--- src/rtl/quad_pkg.sv ---
// Shared constants and helpers for the quadrature input filter slice.
package quad_pkg;

    localparam int PAIR_W = 2;
    localparam int A_BIT  = 0;
    localparam int B_BIT  = 1;

    function automatic int cnt_width(input int len);
        return $clog2(len + 1);
    endfunction

endpackage

--- src/rtl/quad_filter_ch.sv ---
// One encoder channel: A/B synchroniser, stable-count glitch filter, illegal-step detection.
module quad_filter_ch
    import quad_pkg::*;
#(
    parameter int SYNC_STAGES = 2,
    parameter int FILTER_LEN  = 4
) (
    input  logic              clk,
    input  logic              rst,
    input  logic [PAIR_W-1:0] pin,
    input  logic              err_clr,
    output logic [PAIR_W-1:0] state,
    output logic              chg,
    output logic              err_pulse,
    output logic              err_sticky
);

    localparam int               CNT_W    = cnt_width(FILTER_LEN);
    localparam logic [CNT_W-1:0] CNT_DONE = CNT_W'(FILTER_LEN);

    logic [SYNC_STAGES-1:0][PAIR_W-1:0] sync_q, sync_d;
    logic [PAIR_W-1:0]                  s;
    logic [PAIR_W-1:0]                  cand_q, cand_d;
    logic [CNT_W-1:0]                   cnt_q, cnt_d;
    logic [CNT_W-1:0]                   n;
    logic [PAIR_W-1:0]                  out_q, out_d;
    logic                               chg_q, chg_d;
    logic                               err_pulse_q, err_pulse_d;
    logic                               err_sticky_q, err_sticky_d;
    logic                               primed_q, primed_d;
    logic                               update;
    logic                               both_flip;

    assign s = sync_q[SYNC_STAGES-1];

    // NOTE: every signal written in always_comb gets a default first, so no path can infer a latch.
    always_comb begin
        sync_d    = {sync_q[SYNC_STAGES-2:0], pin};
        cand_d    = s;
        n         = (s != cand_q) ? CNT_W'(1) : cnt_q + CNT_W'(1);
        update    = 1'b0;
        cnt_d     = '0;
        out_d     = out_q;
        both_flip = (s[A_BIT] != out_q[A_BIT]) && (s[B_BIT] != out_q[B_BIT]);

        if (s != out_q) begin
            if (n == CNT_DONE) begin
                update = 1'b1;
                out_d  = s;
            end else begin
                cnt_d = n;
            end
        end

        // The first acceptance after reset only arms the checker; pins resting at 11 are not an error.
        chg_d        = update;
        err_pulse_d  = update && primed_q && both_flip;
        primed_d     = primed_q | update;
        err_sticky_d = err_pulse_d | (err_sticky_q & ~err_clr);
    end

    // NOTE: reset is synchronous, so rst is sampled on the edge and stays out of the event list.
    // NOTE: state flops use non-blocking assignments so every flop sees pre-edge values.
    always_ff @(posedge clk) begin
        if (!rst) begin
            sync_q       <= '0;
            cand_q       <= '0;
            cnt_q        <= '0;
            out_q        <= '0;
            chg_q        <= 1'b0;
            err_pulse_q  <= 1'b0;
            err_sticky_q <= 1'b0;
            primed_q     <= 1'b0;
        end else begin
            sync_q       <= sync_d;
            cand_q       <= cand_d;
            cnt_q        <= cnt_d;
            out_q        <= out_d;
            chg_q        <= chg_d;
            err_pulse_q  <= err_pulse_d;
            err_sticky_q <= err_sticky_d;
            primed_q     <= primed_d;
        end
    end

    assign state      = out_q;
    assign chg        = chg_q;
    assign err_pulse  = err_pulse_q;
    assign err_sticky = err_sticky_q;

endmodule

--- src/rtl/quad_input_filter.sv ---
// Multi-channel encoder front end: one quad_filter_ch per A/B pin pair.
module quad_input_filter
    import quad_pkg::*;
#(
    parameter int CHANNELS    = 2,
    parameter int SYNC_STAGES = 2,
    parameter int FILTER_LEN  = 4
) (
    input  logic                       clk,
    input  logic                       rst,
    input  logic [PAIR_W*CHANNELS-1:0] inQ,
    input  logic                       err_clr,
    output logic [PAIR_W*CHANNELS-1:0] outQ,
    output logic [CHANNELS-1:0]        chg,
    output logic [CHANNELS-1:0]        err_pulse,
    output logic [CHANNELS-1:0]        err_sticky
);

    for (genvar k = 0; k < CHANNELS; k++) begin : g_ch
        quad_filter_ch #(
            .SYNC_STAGES (SYNC_STAGES),
            .FILTER_LEN  (FILTER_LEN)
        ) u_ch (
            .clk        (clk),
            .rst        (rst),
            .pin        (inQ[PAIR_W*k +: PAIR_W]),
            .err_clr    (err_clr),
            .state      (outQ[PAIR_W*k +: PAIR_W]),
            .chg        (chg[k]),
            .err_pulse  (err_pulse[k]),
            .err_sticky (err_sticky[k])
        );
    end

endmodule

--- config.mk ---
export PLATFORM = asap7
export DESIGN_NAME = quad_input_filter
export DESIGN_NICKNAME = d
export VERILOG_FILES = /design/src/rtl/quad_pkg.sv /design/src/rtl/quad_filter_ch.sv /design/src/rtl/quad_input_filter.sv
export SDC_FILE = /design/constraint.sdc
export NUM_CORES = 1
export LEC_CHECK = 0
export ABC_AREA = 1
export BUFFER_PORTS_ARGS = -buffer_cell BUFx4_ASAP7_75t_R
export CORE_UTILIZATION = 57
export CORNER = TC
export CTS_BUF_LIST = BUFx16f_ASAP7_75t_R
export CTS_CLUSTER_SIZE = 12
export DETAILED_ROUTE_END_ITERATION = 12
export GPL_TIMING_DRIVEN = 1
export PLACE_DENSITY = 0.79
export RECOVER_POWER = 50
export SLEW_MARGIN = 20
export SYNTH_ARGS = -nofsm -noshare
export SYNTH_HDL_FRONTEND = slang
export SYNTH_SLANG_ARGS = --single-unit
--- constraint.sdc ---
# times in ps, capacitances in fF
create_clock -name clk -period 250 [get_ports clk]
set_clock_uncertainty 15 [all_clocks]
set_input_delay 50 -clock clk [delete_from_list [all_inputs] [get_ports clk]]
set_output_delay 50 -clock clk [all_outputs]
set_load 2 [all_outputs]
--- asap7_excerpts/config.mk ---
# Some lines of asap7/config.mk
# A value set with ?= is a default, which the design's own settings replace.
export DONT_USE_CELLS          = *x1p*_ASAP7* *xp*_ASAP7*
export DONT_USE_CELLS          += SDF* ICG*
export IO_PLACER_H             ?= M4
export IO_PLACER_V             ?= M5
export MIN_ROUTING_LAYER       ?= M2
export MIN_CLK_ROUTING_LAYER   ?= M4
export MAX_ROUTING_LAYER       ?= M7
--- asap7_excerpts/tech.lef ---
# Some lines of asap7/lef/asap7_tech_1x_201209.lef
LAYER M2
  TYPE ROUTING ;
  DIRECTION HORIZONTAL ;
  WIDTH 0.018 ;
  PITCH 0.045 0.036 ;
END M2
LAYER M3
  TYPE ROUTING ;
  DIRECTION VERTICAL ;
  PITCH 0.036 ;
  WIDTH 0.018 ;
END M3
LAYER M4
  TYPE ROUTING ;
  DIRECTION HORIZONTAL ;
  PITCH 0.048 ;
  WIDTH 0.024 ;
END M4
LAYER M5
  TYPE ROUTING ;
  DIRECTION VERTICAL ;
  PITCH 0.048 ;
  WIDTH 0.024 ;
END M5
LAYER M6
  TYPE ROUTING ;
  DIRECTION HORIZONTAL ;
  PITCH 0.064 ;
  WIDTH 0.032 ;
END M6
LAYER M7
  TYPE ROUTING ;
  DIRECTION VERTICAL ;
  PITCH 0.064 ;
  WIDTH 0.032 ;
  TYPE ROUTING ;
  DIRECTION VERTICAL ;
END M7
# Some lines of asap7/lef/asap7sc7p5t_28_R_1x_220121a.lef
SITE asap7sc7p5t
  CLASS CORE ;
  SIZE 0.054 BY 0.270 ;
END asap7sc7p5t
--- asap7_excerpts/setRC.tcl ---
# Some lines of asap7/setRC.tcl
# kohm/um and fF/um, for estimates until the routed wires are extracted.
set_layer_rc -layer M2 -resistance 4.62311E-02 -capacitance 1.84542E-01
set_layer_rc -layer M3 -resistance 3.63251E-02 -capacitance 1.53955E-01
set_layer_rc -layer M4 -resistance 2.03083E-02 -capacitance 1.89434E-01
set_layer_rc -layer M5 -resistance 1.93005E-02 -capacitance 1.71593E-01
set_layer_rc -layer M6 -resistance 1.18619E-02 -capacitance 1.76146E-01
set_layer_rc -layer M7 -resistance 1.25311E-02 -capacitance 1.47030E-01
set_wire_rc -signal -resistance 3.23151E-02 -capacitance 1.73323E-01
set_wire_rc -clock -resistance 5.13971E-02 -capacitance 1.44549E-01
--- asap7_excerpts/cells.lib ---
/* An excerpt, not the whole library; the values are those that the flow read. It holds, for a
   selection of cell families, the type with the most total area after synthesis (run 1). It also
   covers part of the worst setup path after synthesis (run 1). Delay tables are given for some arcs
   of that path. All files have the units and conditions of the first. Everything else is left out.
   */
/* asap7/lib/NLDM/asap7sc7p5t_OA_RVT_TT_nldm_211120.lib.gz */
library (asap7sc7p5t_OA_RVT_TT_nldm_211120) {
  delay_model : table_lookup;
  capacitive_load_unit (1,ff);
  leakage_power_unit : "1pW";
  time_unit : "1ps";
  voltage_unit : "1V";
  nom_temperature : 25;
  nom_voltage : 0.7;
  operating_conditions (PVT_0P7V_25C) {
    process : 1;
    temperature : 25;
    voltage : 0.7;
  }
  cell (OAI21x1_ASAP7_75t_R) {
    area : 0.11664;
    leakage_power () {
      value : 140.085;
    }
    pin (Y) {
      direction : output;
      function : "(!A1 * !A2) + (!B)";
      max_capacitance : 46.08;
    }
    pin (A1) {
      direction : input;
      capacitance : 1.1124;
    }
    pin (A2) {
      direction : input;
      capacitance : 0.952497;
    }
    pin (B) {
      direction : input;
      capacitance : 1.25069;
    }
  }
}
/* asap7/lib/NLDM/asap7sc7p5t_SEQ_RVT_TT_nldm_220123.lib */
library (asap7sc7p5t_SEQ_RVT_TT_nldm_220123) {
  lu_table_template (delay_template_7x7) {
    variable_1 : input_net_transition;
    variable_2 : total_output_net_capacitance;
  }
  cell (DFFHQNx1_ASAP7_75t_R) {
    area : 0.2916;
    leakage_power () {
      value : 229.737;
    }
    pin (QN) {
      direction : output;
      function : "IQN";
      max_capacitance : 46.08;
      timing () {
        related_pin : "CLK";
        timing_sense : non_unate;
        timing_type : rising_edge;
        cell_rise (delay_template_7x7) {
          index_1 ("5, 10, 20, 40, 80, 160, 320");
          index_2 ("0.72, 1.44, 2.88, 5.76, 11.52, 23.04, 46.08");
          values ( \
            "46.8856, 51.7585, 59.6949, 73.0025, 96.6372, 142.289, 233.065", \
            "48.6113, 53.4897, 61.4278, 74.7336, 98.3684, 144.016, 234.801", \
            "51.8696, 56.7494, 64.6866, 77.9935, 101.628, 147.28, 238.056", \
            "57.2704, 62.1524, 70.0953, 83.3979, 107.046, 152.682, 243.462", \
            "64.7174, 69.5804, 77.5282, 90.8352, 114.478, 160.117, 250.894", \
            "74.8327, 79.7006, 87.6505, 100.964, 124.6, 170.263, 261.046", \
            "88.0252, 92.9301, 100.866, 114.184, 137.832, 183.475, 274.383" \
          );
        }
      }
    }
    pin (CLK) {
      direction : input;
      capacitance : 0.474736;
    }
    pin (D) {
      direction : input;
      capacitance : 0.558822;
    }
    ff (IQN,IQNN) {
      clocked_on : "CLK";
      next_state : "!D";
    }
  }
}
/* asap7/lib/NLDM/asap7sc7p5t_SIMPLE_RVT_TT_nldm_211120.lib.gz */
library (asap7sc7p5t_SIMPLE_RVT_TT_nldm_211120) {
  lu_table_template (delay_template_7x7_x1) {
    variable_1 : input_net_transition;
    variable_2 : total_output_net_capacitance;
  }
  cell (NAND3x2_ASAP7_75t_R) {
    area : 0.2916;
    pin (Y) {
      direction : output;
      function : "(!A) + (!B) + (!C)";
      max_capacitance : 92.16;
      timing () {
        related_pin : "C";
        timing_sense : negative_unate;
        timing_type : combinational;
        cell_rise (delay_template_7x7_x1) {
          index_1 ("5, 10, 20, 40, 80, 160, 320");
          index_2 ("1.44, 2.88, 5.76, 11.52, 23.04, 46.08, 92.16");
          values ( \
            "14.5076, 17.5812, 23.5632, 35.2645, 58.4148, 104.483, 196.459", \
            "16.2446, 19.3712, 25.4416, 37.1671, 60.2632, 106.31, 198.269", \
            "19.8865, 22.8768, 28.9642, 40.6986, 63.8066, 109.8, 201.717", \
            "26.763, 30.3928, 36.5125, 48.3052, 71.2687, 117.088, 208.918", \
            "37.1253, 41.7098, 49.9262, 63.3462, 86.698, 132.53, 224.013", \
            "51.8465, 57.9466, 69.4305, 87.5269, 116.533, 163.025, 253.847", \
            "74.2988, 82.8492, 97.5726, 121.393, 161.197, 221.736, 315.559" \
          );
        }
      }
    }
    pin (A) {
      direction : input;
      capacitance : 2.64384;
    }
    pin (B) {
      direction : input;
      capacitance : 2.58437;
    }
    pin (C) {
      direction : input;
      capacitance : 2.38467;
    }
  }
  cell (NOR2x1_ASAP7_75t_R) {
    area : 0.08748;
    leakage_power () {
      value : 82.0628;
    }
    pin (Y) {
      direction : output;
      function : "(!A * !B)";
      max_capacitance : 46.08;
      timing () {
        related_pin : "A";
        timing_sense : negative_unate;
        timing_type : combinational;
        cell_rise (delay_template_7x7_x1) {
          index_1 ("5, 10, 20, 40, 80, 160, 320");
          index_2 ("0.72, 1.44, 2.88, 5.76, 11.52, 23.04, 46.08");
          values ( \
            "9.49606, 12.3667, 18.0219, 29.2492, 51.6506, 96.4158, 185.878", \
            "11.0345, 13.9278, 19.6124, 30.8605, 53.2708, 98.0424, 187.542", \
            "13.4771, 16.6966, 22.4117, 33.688, 56.1423, 100.93, 190.424", \
            "16.7342, 20.6124, 27.3509, 39.1046, 61.6119, 106.296, 196.011", \
            "20.8504, 25.9927, 34.468, 48.3573, 72.3288, 116.989, 206.751", \
            "25.2769, 32.434, 43.7216, 61.7229, 90.5384, 138.6, 228.136", \
            "29.8446, 39.6717, 55.2448, 79.5158, 115.908, 174.668, 271.132" \
          );
        }
      }
    }
    pin (A) {
      direction : input;
      capacitance : 1.00136;
    }
    pin (B) {
      direction : input;
      capacitance : 1.01718;
    }
  }
  cell (XNOR2x2_ASAP7_75t_R) {
    area : 0.16038;
    leakage_power () {
      value : 236.537;
    }
    pin (Y) {
      direction : output;
      function : "(A * B) + (!A * !B)";
      max_capacitance : 92.16;
    }
    pin (A) {
      direction : input;
      capacitance : 0.972655;
    }
    pin (B) {
      direction : input;
      capacitance : 0.940348;
    }
  }
}
* Word-level counts from Yosys, hierarchy flattened
Index checks and enable logic that the tools add are counted.
Storage, ports and cells: register bits 30, bits in latches 0, RAM bits 0, ROM bits 0, input port bits 7, output and inout port bits 10, word-level logic and storage cells 56, memories 0
Operators by class: add/subtract/negate cells 2, $mul 0, div/mod/pow operators 0, $lt $le $gt $ge 0, equal/unequal tests 10, shift operators 0, mux-type cells 6, bitwise operators 10, reduce and logical (&&, ||, !) cells 10
Operator list (count):
- $ne A2 B2 Y1 | 4
- $add A3 B1 Y3 const B | 2
- $eq A3 B3 Y1 const B | 2
- $logic_and A1 B1 Y1 | 6
- $mux W3 | 2
- $reduce_or A3 Y1 | 2
- $mux W1 | 4
- $ne A1 B1 Y1 | 4
- $not A1 Y1 | 4
- $or A1 B1 Y1 | 4
- $reduce_and A2 Y1 | 2
- $and A1 B1 Y1 | 2

* Depth between registers and ports, before layout
Gate-level depths: netlist (run 1).
depth after elaboration 8, mapped depth 5, depth with buffers taken out 5

* By module
A second synthesis (run 1) with hierarchy kept.
Unflattened totals: cell total of the unflattened synthesis 124, area total of the unflattened synthesis 17.992 um^2
Modules (own cells, without submodules):
- quad_filter_ch | instances 2, cells an instance 62, area an instance 8.996 um^2, seq. area each 4.374 um^2

* Least setup slack after synthesis (run 1)
No wires, ideal clock.
path kind register to register, start point register g_ch[0].u_ch.sync_q (netlist bit g_ch[0].u_ch.cand_d[0]), end point register g_ch[0].u_ch.cnt_q[1], library setup time 20.3 ps, arrival time 165.8 ps, data required time 214.7 ps, path slack 48.9 ps, stages on the path, launching flop included 5, buffers on the path 0, period minus slack after synthesis 201.1 ps, cell sequence DFFHQNx1 > XNOR2x2 > NAND3x2 > NAND2x1 > NOR2x1
On the way: word-level cells in the longest chain between the ends 4, elaborated cells between the ends (all ways) 6, classes of those cells eq/ne: 3; mux: 1; bitwise: 1; reduce/logical: 1
Ends and longest elaborated chain:
- start: declaration | RTL line quad_filter_ch.sv:21 | logic [SYNC_STAGES-1:0][PAIR_W-1:0] sync_q, sync_d;
- start signal: assignment | RTL line quad_filter_ch.sv:75 | sync_q <= sync_d;
- $ne A2 B2 Y1 | RTL line quad_filter_ch.sv:40 | n = (s != cand_q) ? CNT_W'(1) : cnt_q + CNT_W'(1);
- $mux W3 | RTL line quad_filter_ch.sv:40
- $eq A3 B3 Y1 | RTL line quad_filter_ch.sv:47 | if (n == CNT_DONE) begin
- $reduce_or A3 Y1 (no line)
- end signal: assignment | RTL line quad_filter_ch.sv:77 | cnt_q <= cnt_d;
- end: declaration | RTL line quad_filter_ch.sv:24 | logic [CNT_W-1:0] cnt_q, cnt_d;
Several ways; a longest one is shown, not always the timed one. A chain may end at the register's enable or synchronous reset.

* Worst setup path in the final report (run 1)
start point register g_ch[1].u_ch.out_q[1], end point output outQ[3]
RTL lines:
- start: declaration | RTL line quad_filter_ch.sv:26 | logic [PAIR_W-1:0] out_q, out_d;
- start signal: assignment | RTL line quad_filter_ch.sv:78 | out_q <= out_d;
- end: declaration | RTL line quad_input_filter.sv:13 | output logic [PAIR_W*CHANNELS-1:0] outQ,
No word-level cell between the ends.

* The excerpt's cells in the synthesized netlist (run 1)
Cells by type:
- DFFHQNx1 | count 30, area of all instances 8.748 um^2
- NOR2x1 | count 26, area of all instances 2.274 um^2
- XNOR2x2 | count 8, area of all instances 1.283 um^2
- OAI21x1 | count 8, area of all instances 0.933 um^2
- NAND3x2 | count 2, area of all instances 0.583 um^2
- other types (14) | count 63, area of all instances 5.599 um^2
- total | count 137, area of all instances 19.421 um^2

* Cell delays on the worst setup path before layout (run 1)
No wires, ideal clock.
Launch: path kind register to register, clock arrival at the launching flip-flop 0.0 ps
Arcs:
- DFFHQNx1 | arc CLK -> QN, transitions rise -> rise, input slew 0.0 ps, fanout 5, load capacitance 4.36 fF, arc delay 64.8 ps, output arrival 64.8 ps
- XNOR2x2 | arc A -> Y, transitions rise -> fall, input slew 49.3 ps, fanout 3, load capacitance 3.35 fF, arc delay 49.3 ps, output arrival 114.1 ps
- NAND3x2 | arc C -> Y, transitions fall -> rise, input slew 18.8 ps, fanout 3, load capacitance 2.89 fF, arc delay 22.5 ps, output arrival 136.6 ps
- NAND2x1 | arc B -> Y, transitions rise -> fall, input slew 26.9 ps, fanout 2, load capacitance 2.02 fF, arc delay 16.5 ps, output arrival 153.1 ps
- NOR2x1 | arc A -> Y, transitions fall -> rise, input slew 19.9 ps, fanout 1, load capacitance 0.56 fF, arc delay 12.7 ps, output arrival 165.8 ps
End of the path: arrival time 165.8 ps, data required time 214.7 ps, path slack 48.9 ps

==> summary.md, run 1 <==
| Metric | Value |
|---|---|
| Status | completed |
| Post-Route WL | 229 microns |
| Syn_nets | 144 |
| DR WL M3 | 105 microns |
| Rel. slew slack | 79.1% |
| Slowest cell on crit path | DFFHQNx1 |
| RSZ-0062 raised after global routing | false |
| CP max stage delay | 56 ps |
| Area grow syn2layout | 20.9% |
| CTS tree | done |
| HPWL after detailed placement | 191 microns |
| M2 Wirelength | 91 microns |
| First-pass GRT wire length | 406 microns |
| Die Height | 7.84 microns |
| Clk slew on worst S/H paths | 9 ps |
| Area of the mapped netlist | 19.4 sq um |
| Antenna viol nets, final | 0 |
| Worst setup EP type | primary output |
| Initial DRC Count | 5 |
| WL M4 | 20 microns |
| CTS Buf Count | 5 |
| Die width | 7.84 microns |
| Worst hold margin | 23.5 ps |
| Syn Area/Cell | 0.142 sq um |
| Fmax achieved | 4800 MHz |
| # resized after CTS | 0 |
| Initial core utilization | 59.3% |
| Tightest Pin Transition | 66.8 ps |
| Worst slack, placed | 40.3 ps |
| Cells after Synth | 137 |
| Lkg Pwr | 21.5 nW |
| Core area | 32.8 sq um |
| Hold Path Class | primary input to flip-flop |
| Max-cap violations | 0 |
| Vias/cell | 5.11 |
| Final Wtd Congestion | 0.482 |
| # hold bufs at CTS | 0 |
| Seq/Total Area, Yosys | 45.0% |
| Share of cells above drive strength 1 | 34.4% |
| CP Data Required Time | 185 ps |
| Filler instances | 165 |
| Clk sinks | 30 |
| Crit-path cells | INVx1 > BUFx4 |
| CP arrival | 143 ps |
| Clock tree buffer depth | 2 |
| Crit path max-delay family | flip-flops |
| Buffers on Ports | 16 |
| CTS Root Cell | BUFx16f |
| GRT Total Usage | 5.53% |
| Worst setup SP type | flip-flop |
| Worst-Skew Late Latency | 39 ps |
| Tmin final | 208 ps |
| Vias in the first global route | 1010 |
| Synth Warn # | 1 |
| Setup TNS | 0 ps |
| Total power | 0.373 mW |
| Final Cycle Share | 83.3% |
| DRC | 0 |
| Synth cell types | 19 |
| Post-CTS Setup Bufs | 0 |
| Final Slew Violations | 0 |
| Seq cells post-synth | 30 |
| Endpoints failing hold | 0 |
| Worst Setup Slack, final | 41.8 ps |
| Worst setup path category | flip-flop to primary output |
| H-tree Lvls | 2 |
| Largest net degree at the start of global routing | 10 |
| Global route overflow | 0 |
| Row cnt | 21 |
| Antenna Cells | 0 |
| Power per cell area | 15900 mW/mm^2 |
| Critical Path Fanout Max | 2 |
| Pre-antenna DRT Iters | 2 |
| Post-layout net count | 160 |
| VDD IR-drop max | 0.0116 V |
| Setup violations, final | 0 |
| # IOs | 17 |
| Die ar. | 61.4 sq um |
| Routed WL per cell | 1.17 microns |
| Vias | 1002 |
| Buf+Inv Stages, Crit Path | 2 |
==> cell usage after synthesis (all sizes together) <==
library cell	count	share of area [%]
DFFHQN	30	45
NOR2	26	12
INV	21	4.8
AND2	8	3.6
BUF	8	3.2
OAI21	8	4.8
XNOR2	8	6.6
NAND2	6	3.3
AND3	4	1.8
NOR3	4	4.7
OR3	4	1.8
XOR2	4	3.3
AOI21	2	1.2
NAND3	2	3.0
OR4	2	1.2
==> where the power goes <==
part	internal [mW]	switching (mW)	total, mW
registers	0.147	0.00307	0.150
clock network	0.141	0.0622	0.203
logic	0.00986	0.0103	0.0202
total	0.297	0.0756	0.373
==> per-stage QoR <==
step           util (%)  instance area (sq um)  instances
2_1_floorplan         -                   19.4        137
3_3_place_gp       66.4                   21.8        188
3_5_place_dp       66.4                   21.8        188
4_1_cts            71.8                   23.5        196
5_1_grt            71.7                   23.5        196
6_report           71.7                   23.5        196
==> registers in the layout, summed over array words and instances, names as in the netlist <==
| name | cells |
|---|---|
| g_ch.u_ch.cand_d | 4 |
| g_ch.u_ch.cand_q | 4 |
| g_ch.u_ch.chg | 2 |
| g_ch.u_ch.cnt_q | 6 |
| g_ch.u_ch.err_pulse | 2 |
| g_ch.u_ch.err_sticky | 2 |
| g_ch.u_ch.primed_q | 2 |
| g_ch.u_ch.state | 4 |
| g_ch.u_ch.sync_d | 4 |
==> metal layers <==
metal	track usage, %	share of wire [%]
M2	10.8	40
M3	10.1	46
M4	3.19	8.7
M5	3.53	4.8
M6	0	0
M7	0	0
==> kinds of logic after synthesis <==
| kind of cell | after synthesis | share of synthesized area [%] |
|---|---|---|
| AOI/OAI and AO/OA | 10 | 6.01 |
| xor gates and xnor gates | 12 | 9.91 |
| buffers and inverters | 29 | 7.96 |
| and+or+nand+nor | 56 | 31.1 |
| DFF | 30 | 45.0 |
==> worst paths after layout <==
kind	startpoint	endpoint	slack [ps]	cells past startpoint
worst max register to register	g_ch[1].u_ch.cand_d[0]	g_ch[1].u_ch.cnt_q[1]	44	4
worst min register to register	g_ch[0].u_ch.sync_d[3]	g_ch[0].u_ch.cand_d[1]	34	1
worst min-delay path	inQ[1]	g_ch[0].u_ch.sync_d[3]	24	2
worst max-delay path	g_ch[1].u_ch.state[1]	outQ[3]	42	2
==> worst register-to-register path: stages, from the launching register on <==
cell	delay, ps
DFFHQNx1	70
XNOR2x2	52
NAND3x2	23
NAND2x1	18
NOR2x1	14
==> cells in the final DEF, fill, tap and decap left out, drive strengths merged, types with 6 or more instances in the layout <==
master and instances:
XNOR2 8, NAND2 6, AND2 8, OAI21 8, DFFHQN 30, NOR2 26, BUF 22, INV 24
==> cell type report <==
cell class              count  area (sq um)  area share [%]
multi-input cells          78          9.13            38.9
flip-flops and latches     30          8.75            37.3
repair buffers             17          1.68            7.14
clock buffers               5          1.60            6.83
well taps                  42          1.22            5.22
inverters                  21         0.919            3.91
clock inverters             3         0.175           0.745
Power figures use the tool's default switching activity.
==> run 2, diff against run 1 <==
--- a/config.mk
+++ b/config.mk
@@ -5,15 +5,15 @@
 export SDC_FILE = /design/constraint.sdc
 export NUM_CORES = 1
 export LEC_CHECK = 0
-export ABC_AREA = 1
+export ABC_AREA = 0
 export BUFFER_PORTS_ARGS = -buffer_cell BUFx4_ASAP7_75t_R
-export CORE_UTILIZATION = 57
+export CORE_UTILIZATION = 56
 export CORNER = TC
 export CTS_BUF_LIST = BUFx16f_ASAP7_75t_R
 export CTS_CLUSTER_SIZE = 12
 export DETAILED_ROUTE_END_ITERATION = 12
 export GPL_TIMING_DRIVEN = 1
-export PLACE_DENSITY = 0.79
+export PLACE_DENSITY = 0.78
 export RECOVER_POWER = 50
 export SLEW_MARGIN = 20
 export SYNTH_ARGS = -nofsm -noshare
==> constraint.sdc (replaced) <==
# times in ps, capacitances in fF
create_clock -name clk -period 210 [get_ports clk]
set_clock_uncertainty 15 [all_clocks]
set_input_delay 42 -clock clk [delete_from_list [all_inputs] [get_ports clk]]
set_output_delay 42 -clock clk [all_outputs]
set_load 2 [all_outputs]
==> run 2 against run 1 <==
  * The run now ends with setup timing unresolved
  * Critical path depth is 2 higher
  * Synthesized cell count decreased by 21%
  * Non-clock buffer count up 29
  * Flip-flop and latch count is the same
  * Combinational power is 26% higher
  * Critical path type is now flip-flop to flip-flop
  * Critical endpoint is now g_ch[1].u_ch.err_sticky
==> summary.md, run 2 <==
| Metric | Value |
|---|---|
| Failing checks | setup timing |
| Worst Setup Slack, final | -9.01 ps (-50.8 ps) |
| RSZ-0062 raised after global routing | true |
| Area leader, netlist | DFFHQNx1 |
| Syn_nets | 115 (-20%) |
| Clock share of power | 53.6% (-0.8 points) |
| Die ar. | 55.2 sq um (-10%) |
| Setup violations, final | 8 (+8) |
| Antenna Cells | 0 (unchanged) |
| Lkg Pwr | 24.8 nW (+15%) |
| Max FFs per register | 6 (unchanged) |
| Die width | 7.43 microns (-5.2%) |
| Global route overflow | 0 (unchanged) |
| Status | complete, but fails checks |
| Register area | 8.75 sq um (unchanged) |
| Power per cell area | 18900 mW/mm^2 (+19%) |
| Routed WL per cell | 1.39 microns (+19%) |
| Synth Warn # | 1 (unchanged) |
| Cells after Synth | 108 (-21%) |
| Tightest Pin Transition | 41.2 ps (-25.6 ps) |
| Core area | 27.7 sq um (-15%) |
| Post-synthesis xor/xnor area fraction | 10.1% (+0.16 points) |
| First-pass GRT wire length | 416 microns (+2.5%) |
| R2R setup slack | -9 ps (-53 ps) |
| Net Switching | 0.0819 mW (+8.3%) |
| Ys async rst share | 0% (unchanged) |
| Worst setup EP type | flip-flop |
| VDD IR-drop max | 0.0139 V (+20%) |
| Final Wtd Congestion | 0.468 (-2.9%) |
| Initial core utilization | 59.6% (+0.30 points) |
| RR Endpoint | g_ch[1].u_ch.err_sticky |
| # hold bufs at CTS | 0 (unchanged) |
| Worst-Skew Late Latency | 38 ps (about the same) |
| Rel. slew slack | 87.1% (+8.0 points) |
| CP Data Required Time | 220 ps (+35 ps) |
| H-tree Lvls | 2 (unchanged) |
| Tmin final | 219 ps |
| Total power | 0.437 mW (+17%) |
| Most common cell in the netlist | DFFHQNx1 |
| Post-layout net count | 160 (unchanged) |
| Antenna viol nets, final | 0 (unchanged) |
| Synth top area share | 53.0% (+8.0 points) |
| Biggest register | g_ch.u_ch.cnt_q |
| Final Slew Violations | 0 (unchanged) |
| Switching part of the total | 18.7% (-1.5 points) |
| Pre-antenna DRT Iters | 2 (unchanged) |
| Endpoints failing hold | 0 (unchanged) |
| Critical Path Fanout Max | 3 (+1) |
| Vias in the first global route | 982 (-2.8%) |
| Combinational power share | 5.8% (+0.4 points) |
| Clk sinks | 30 (unchanged) |
| Ys flop type | DFFHQNx1 |
| Share of cells above drive strength 1 | 52.3% (+18 points) |
| Max-cap violations | 0 (unchanged) |
| Worst setup SP type | flip-flop |
| Vias/cell | 5.08 (-0.56%) |
| HPWL after detailed placement | 166 microns (-13%) |
| Die Height | 7.43 microns (-5.2%) |
| Filler instances | 116 (-30%) |
| Worst setup path category | flip-flop to flip-flop |
| Seq/Total Area, Yosys | 53.0% (+8.0 points) |
| Worst hold margin | 16.8 ps (-6.73 ps) |
| Hold path depth | 2 (unchanged) |
| Sequential power share | 40.6% (+0.4 points) |
| Compound-Gate Fraction of Synth Area | 8.30% (+2.3 points) |
| Fmax achieved | 4570 MHz |
| Area of the mapped netlist | 16.5 sq um (-15%) |
| Launching point of the worst reg2reg path | g_ch[1].u_ch.cand_d[0] |
| Area share of fa/ha/maj cells after synthesis | 0% (unchanged) |
| Footprint of the multi-input gates | 6.50 sq um (-29%) |
| CTS tree | done |
| Clk slew on worst S/H paths | 9 ps (about the same) |
| GRT Total Usage | 5.92% (+0.39 points) |
| CP arrival | 229 ps (+86 ps) |
| CTS Root Cell | BUFx16f |
| Main combinational cell family by area after synthesis | simple AND/OR/NAND/NOR gates |
| Commonest non-fill, non-tap cell in the layout | DFFHQNx1 |
| Most frequent cells in the layout | DFFHQNx1 (30), BUFx3 (25), INVx1 (14), BUFx4 (14), NOR2x1 (11) |
| R2R cell count | 4 (unchanged) |
| Cell Area, Placed | 20.5 sq um (-5.8%) |
| Syn Area/Cell | 0.153 sq um (+7.8%) |
| Synth cell types | 17 (-2) |
| # IOs | 17 (unchanged) |
| Clock tree buffer depth | 2 (unchanged) |
| Worst hold start | inQ[2] |
| Synth top cells by count | DFFHQNx1 (30), INVx1 (15), NOR2x1 (11) |
| Final Cycle Share | 104% |
| Buffers on Ports | 16 (unchanged) |
| Largest net degree at the start of global routing | 12 (+2) |
| Area grow syn2layout | 40.0% |
| Row cnt | 19 (-9.5%) |
| Post-Route WL | 266 microns (+16%) |
| Seq cells post-synth | 30 (unchanged) |
| Hold Path Class | primary input to flip-flop |
| Initial DRC Count | 13 (+8) |
| Simple-gate share of the synthesized area | 21.0% (-10 points) |
| Hold path endpoint | g_ch[1].u_ch.sync_d[2] |
| CTS Buf Count | 5 (unchanged) |
| Internal | 0.355 mW (+20%) |
| Final Cell Area | 23.1 sq um (-1.6%) |
| Top post-synthesis cells by area | DFFHQNx1 (53%), NOR2x1 (5.8%), XOR2x2 (5.8%) |
| Vias | 971 (-3.1%) |
| DRC | 0 (unchanged) |
==> run 2: cell types whose count changed after synthesis, sizes merged, moves of 4 or more <==
cell   delta
NAND2     -4
INV       -6
NOR2     -15
OR3       -4
AO21      +8
OAI21     -8
XNOR2     -4
OA21      +4
==> run 2: logic make-up (layout without fill, tap and decap cells) <==
kind of cell | Yosys count | count (layout)
buffers and inverters | 23 | 68
DFF | 30 | 30
AOI/OAI and AO/OA | 14 | 14
xor gates and xnor gates | 10 | 10
and+or+nand+nor | 31 | 31
==> run 2: worst max-delay path, stage by stage (launching register included) <==
cell      delay, ps
DFFHQNx1         63
XNOR2x1          29
AND4x2           45
AND5x2           36
AO21x2           18
==> run 2: metal layers <==
| metal | routed length (microns) | up-vias | global-route usage, % |
|---|---|---|---|
| M3 | 142 | 32 | 11.8 |
| M7 | 0 | - | 0 |
| M5 | 6 | 0 | 1.70 |
| M6 | 0 | 0 | 0 |
| M4 | 23 | 10 | 4.42 |
| M2 | 94 | 514 | 11.1 |
| M1 | - | 415 | - |
==> run 2: power by group through the flow <==
stage	Clock, mW	Combinational [mW]	Sequential, mW
floorplan	0	0.0134	0.181
global placement	0	0.0228	0.181
detailed placement	0	0.0233	0.181
CTS	0.235	0.0249	0.178
global route	0.241	0.0265	0.178
finish	0.234	0.0255	0.178
==> run 2: worst max-delay path by stage <==
stage,start,cells past startpoint,endpoint
2_1_floorplan,g_ch[1].u_ch.cand_d[1],4,g_ch[1].u_ch.err_sticky
3_3_place_gp,g_ch[0].u_ch.cand_d[1],4,g_ch[0].u_ch.err_sticky
3_5_place_dp,g_ch[0].u_ch.cand_d[1],4,g_ch[0].u_ch.err_sticky
4_1_cts,g_ch[0].u_ch.cand_d[1],5,g_ch[0].u_ch.state[1]
5_1_grt,g_ch[1].u_ch.cand_d[0],4,g_ch[1].u_ch.err_sticky
6_report,g_ch[1].u_ch.cand_d[0],4,g_ch[1].u_ch.err_sticky
==> run 2: cell type report <==
class / instances / area share, %
Multi-Input combinational cell: 55 / 28.1
Sequential cell: 30 / 37.9
Timing Repair Buffer: 46 / 18.9
Clock inverter: 2 / 0.379
Clock buffer: 5 / 6.94
Inverter: 15 / 3.03
Tap cell: 38 / 4.79
==> run 2: what timing repair did <==
item | CTS | global route
resized for setup | 1 | 7
setup endpoints to repair | 8 | 14
pin swaps | 4 | 6
setup buffers | 4 | 5
==> run 2: per-stage QoR <==
| stage | setup TNS [ps] | setup slack (ps) | util (%) | cells |
|---|---|---|---|---|
| floorplan | -59.4 | -17.2 | - | 108 |
| global route | -86.6 | -13.9 | 83.4 | 191 |
| finish | -38.3 | -9.01 | 83.4 | 191 |
| global placement | -38.2 | -6.56 | 73.9 | 175 |
| detailed placement | -63.6 | -10.3 | 73.9 | 175 |
| CTS | -47.2 | -9.59 | 81.5 | 186 |
==> run 3, diff against run 2 <==
--- a/config.mk
+++ b/config.mk
@@ -13,8 +13,9 @@
 export CTS_CLUSTER_SIZE = 12
 export DETAILED_ROUTE_END_ITERATION = 12
 export GPL_TIMING_DRIVEN = 1
-export PLACE_DENSITY = 0.78
+export PLACE_DENSITY = 0.8
 export RECOVER_POWER = 50
+export SETUP_SLACK_MARGIN = 20.0
 export SLEW_MARGIN = 20
 export SYNTH_ARGS = -nofsm -noshare
 export SYNTH_HDL_FRONTEND = slang
==> run 3 against run 2 <==
  * The flow still finishes with violations (setup timing)
  * Largest cell class unchanged
  * Hold slack lost 0.99 ps
  * Worst setup slack got worse by 3.7 ps
  * Sequential share of layout area fell by 0.43 points
  * Critical path depth unchanged
  * Maximum frequency decreased by 1.7%
  * Combinational power barely moved
  * Critical endpoint is now g_ch[0].u_ch.err_sticky
==> summary.md, run 3 (synthesized netlist as in run 2, its figures left out) <==
| Metric | Value |
|---|---|
| Global route overflow | 0 (unchanged) |
| Internal | 0.357 mW (+0.57%) |
| Switching part of the total | 19.8% (+1.0 points) |
| Critical Path Fanout Max | 3 (unchanged) |
| GRT Total Usage | 6.32% (+0.40 points) |
| Post-Route WL | 271 microns (+1.9%) |
| Filler instances | 109 (-6.0%) |
| Clk slew on worst S/H paths | 9 ps (about the same) |
| Worst setup EP type | flip-flop |
| CTS tree | done |
| Pre-antenna DRT Iters | 2 (unchanged) |
| Final Slew Violations | 0 (unchanged) |
| Biggest register | g_ch.u_ch.cnt_q |
| Launching point of the worst reg2reg path | g_ch[0].u_ch.cand_d[0] |
| Final Wtd Congestion | 0.468 (about the same) |
| Share of cells above drive strength 1 | 54.2% (+2.0 points) |
| Clock tree buffer depth | 2 (unchanged) |
| Commonest non-fill, non-tap cell in the layout | DFFHQNx1 |
| Final Cycle Share | 106% (+1.7 points) |
| DRC | 0 (unchanged) |
| Status | complete, but fails checks |
| Tightest Pin Transition | 44.6 ps (+3.35 ps) |
| Initial DRC Count | 5 (-8) |
| Row cnt | 19 (unchanged) |
| Endpoints failing hold | 0 (unchanged) |
| Initial core utilization | 59.6% (unchanged) |
| WL M4 | 26 microns (+13%) |
| Routed WL per cell | 1.42 microns (+1.9%) |
| CP Data Required Time | 221 ps (about the same) |
| Register area | 8.75 sq um (unchanged) |
| Tmin final | 223 ps (+3.67 ps) |
| Combinational power share | 5.8% (about the same) |
| Worst hold start | inQ[2] |
| Sequential power share | 39.8% (-0.8 points) |
| Area grow syn2layout | 41.6% |
| Rel. slew slack | 86.1% (-1.0 points) |
| Fmax achieved | 4490 MHz (-1.7%) |
| Worst setup SP type | flip-flop |
| Vias/cell | 5.20 (+2.3%) |
| Footprint of the multi-input gates | 6.56 sq um (+0.90%) |
| Post-layout net count | 159 (-0.63%) |
| VDD IR-drop max | 0.0140 V (+0.28%) |
| Max FFs per register | 6 (unchanged) |
| Setup violations, final | 9 (+1) |
| # hold bufs at CTS | 0 (unchanged) |
| # IOs | 17 (unchanged) |
| Worst hold margin | 15.8 ps (-0.993 ps) |
| Die Height | 7.43 microns (unchanged) |
| Most frequent cells in the layout | DFFHQNx1 (30), BUFx3 (27), BUFx4 (12) |
| Net Switching | 0.0880 mW (+7.4%) |
| M2 Wirelength | 100 microns (+6.4%) |
| Power per cell area | 19100 mW/mm^2 (+0.71%) |
| Clk sinks | 30 (unchanged) |
| Worst setup path category | flip-flop to flip-flop |
| Critical path startpoint | g_ch[0].u_ch.cand_d[0] |
| CTS Root Cell | BUFx16f |
| H-tree Lvls | 2 (unchanged) |
| Total power | 0.446 mW (+1.9%) |
| Antenna Cells | 0 (unchanged) |
| Worst-Skew Late Latency | 39 ps (about the same) |
| HPWL after detailed placement | 170 microns (+2.4%) |
| Antenna viol nets, final | 0 (unchanged) |
| Die width | 7.43 microns (unchanged) |
| CP arrival | 233 ps (+4 ps) |
| RSZ-0062 raised after global routing | true |
| Die ar. | 55.2 sq um (unchanged) |
| Worst Setup Slack, final | -12.7 ps (-3.67 ps) |
| Largest net degree at the start of global routing | 12 (unchanged) |
| CTS Buf Count | 5 (unchanged) |
| Lkg Pwr | 25.7 nW (+3.5%) |
| Failing checks | setup timing |
| Vias | 993 (+2.3%) |
| Hold Path Class | primary input to flip-flop |
| Clock share of power | 54.4% (+0.8 points) |
| DR WL M3 | 136 microns (-4.2%) |
| First-pass GRT wire length | 435 microns (+4.6%) |
| Vias in the first global route | 1005 (+2.3%) |
| Core area | 27.7 sq um (unchanged) |
| Buffers on Ports | 16 (unchanged) |
| Max-cap violations | 0 (unchanged) |
==> run 3: power by group through the flow <==
| stage | registers [mW] | logic, mW | clock network, mW |
|---|---|---|---|
| 4_1_cts | 0.177 | 0.0239 | 0.243 |
| 3_5_place_dp | 0.181 | 0.0233 | 0 |
| 6_report | 0.177 | 0.0257 | 0.242 |
| 2_1_floorplan | 0.181 | 0.0134 | 0 |
| 5_1_grt | 0.177 | 0.0266 | 0.250 |
| 3_3_place_gp | 0.181 | 0.0227 | 0 |
==> run 3: metal layers <==
metal  GRT usage (%)  vias up  part of all wire, %
M1                 -      415                    -
M2              12.0      514                   37
M3              12.9       56                   50
M4              3.04        8                  9.6
M5              2.96        0                  2.6
M6                 0        0                    0
M7                 0        -                    0
==> run 3: layout make-up <==
type / count / area share [%]
clock buffer: 5 / 6.86
clock inverter: 3 / 0.749
inverter: 15 / 3.06
multi-input combinational: 55 / 28.1
sequential: 30 / 37.4
tap: 38 / 4.74
timing repair buffer: 45 / 19.1
==> run 3: worst max-delay path: stages, from the launching register on <==
cell	delay (ps)
DFFHQNx1	64
XNOR2x1	30
AND4x2	46
AND5x2	36
AO21x2	17
==> run 3: final timing paths <==
check	to	cells past startpoint	slack, ps
worst max-delay path	g_ch[0].u_ch.err_sticky	4	-13
worst max register to register	g_ch[0].u_ch.err_sticky	4	-13
worst min-delay path	g_ch[1].u_ch.sync_d[2]	2	16
worst min register to register	g_ch[1].u_ch.cand_d[0]	1	35
==> run 3: repair_timing <==
action,in CTS,in global routing
setup buffers,5,3
setup endpoints to repair,19,21
gates resized for setup,14,1
pin swaps,7,2
==> run 3: metrics by stage <==
stage | TNS, ps | worst slack, ps | cells | instance area (sq um) | util, %
final | -69.6 | -12.7 | 191 | 23.4 | 84.4
after global routing | -116 | -16.7 | 191 | 23.4 | 84.4
after CTS | -49.7 | -10.5 | 188 | 23.1 | 83.2
after detailed placement | -61.6 | -10.1 | 175 | 20.5 | 73.9
after global placement | -37.2 | -6.44 | 175 | 20.5 | 73.9
after floorplan | -59.4 | -17.2 | 108 | 16.5 | -
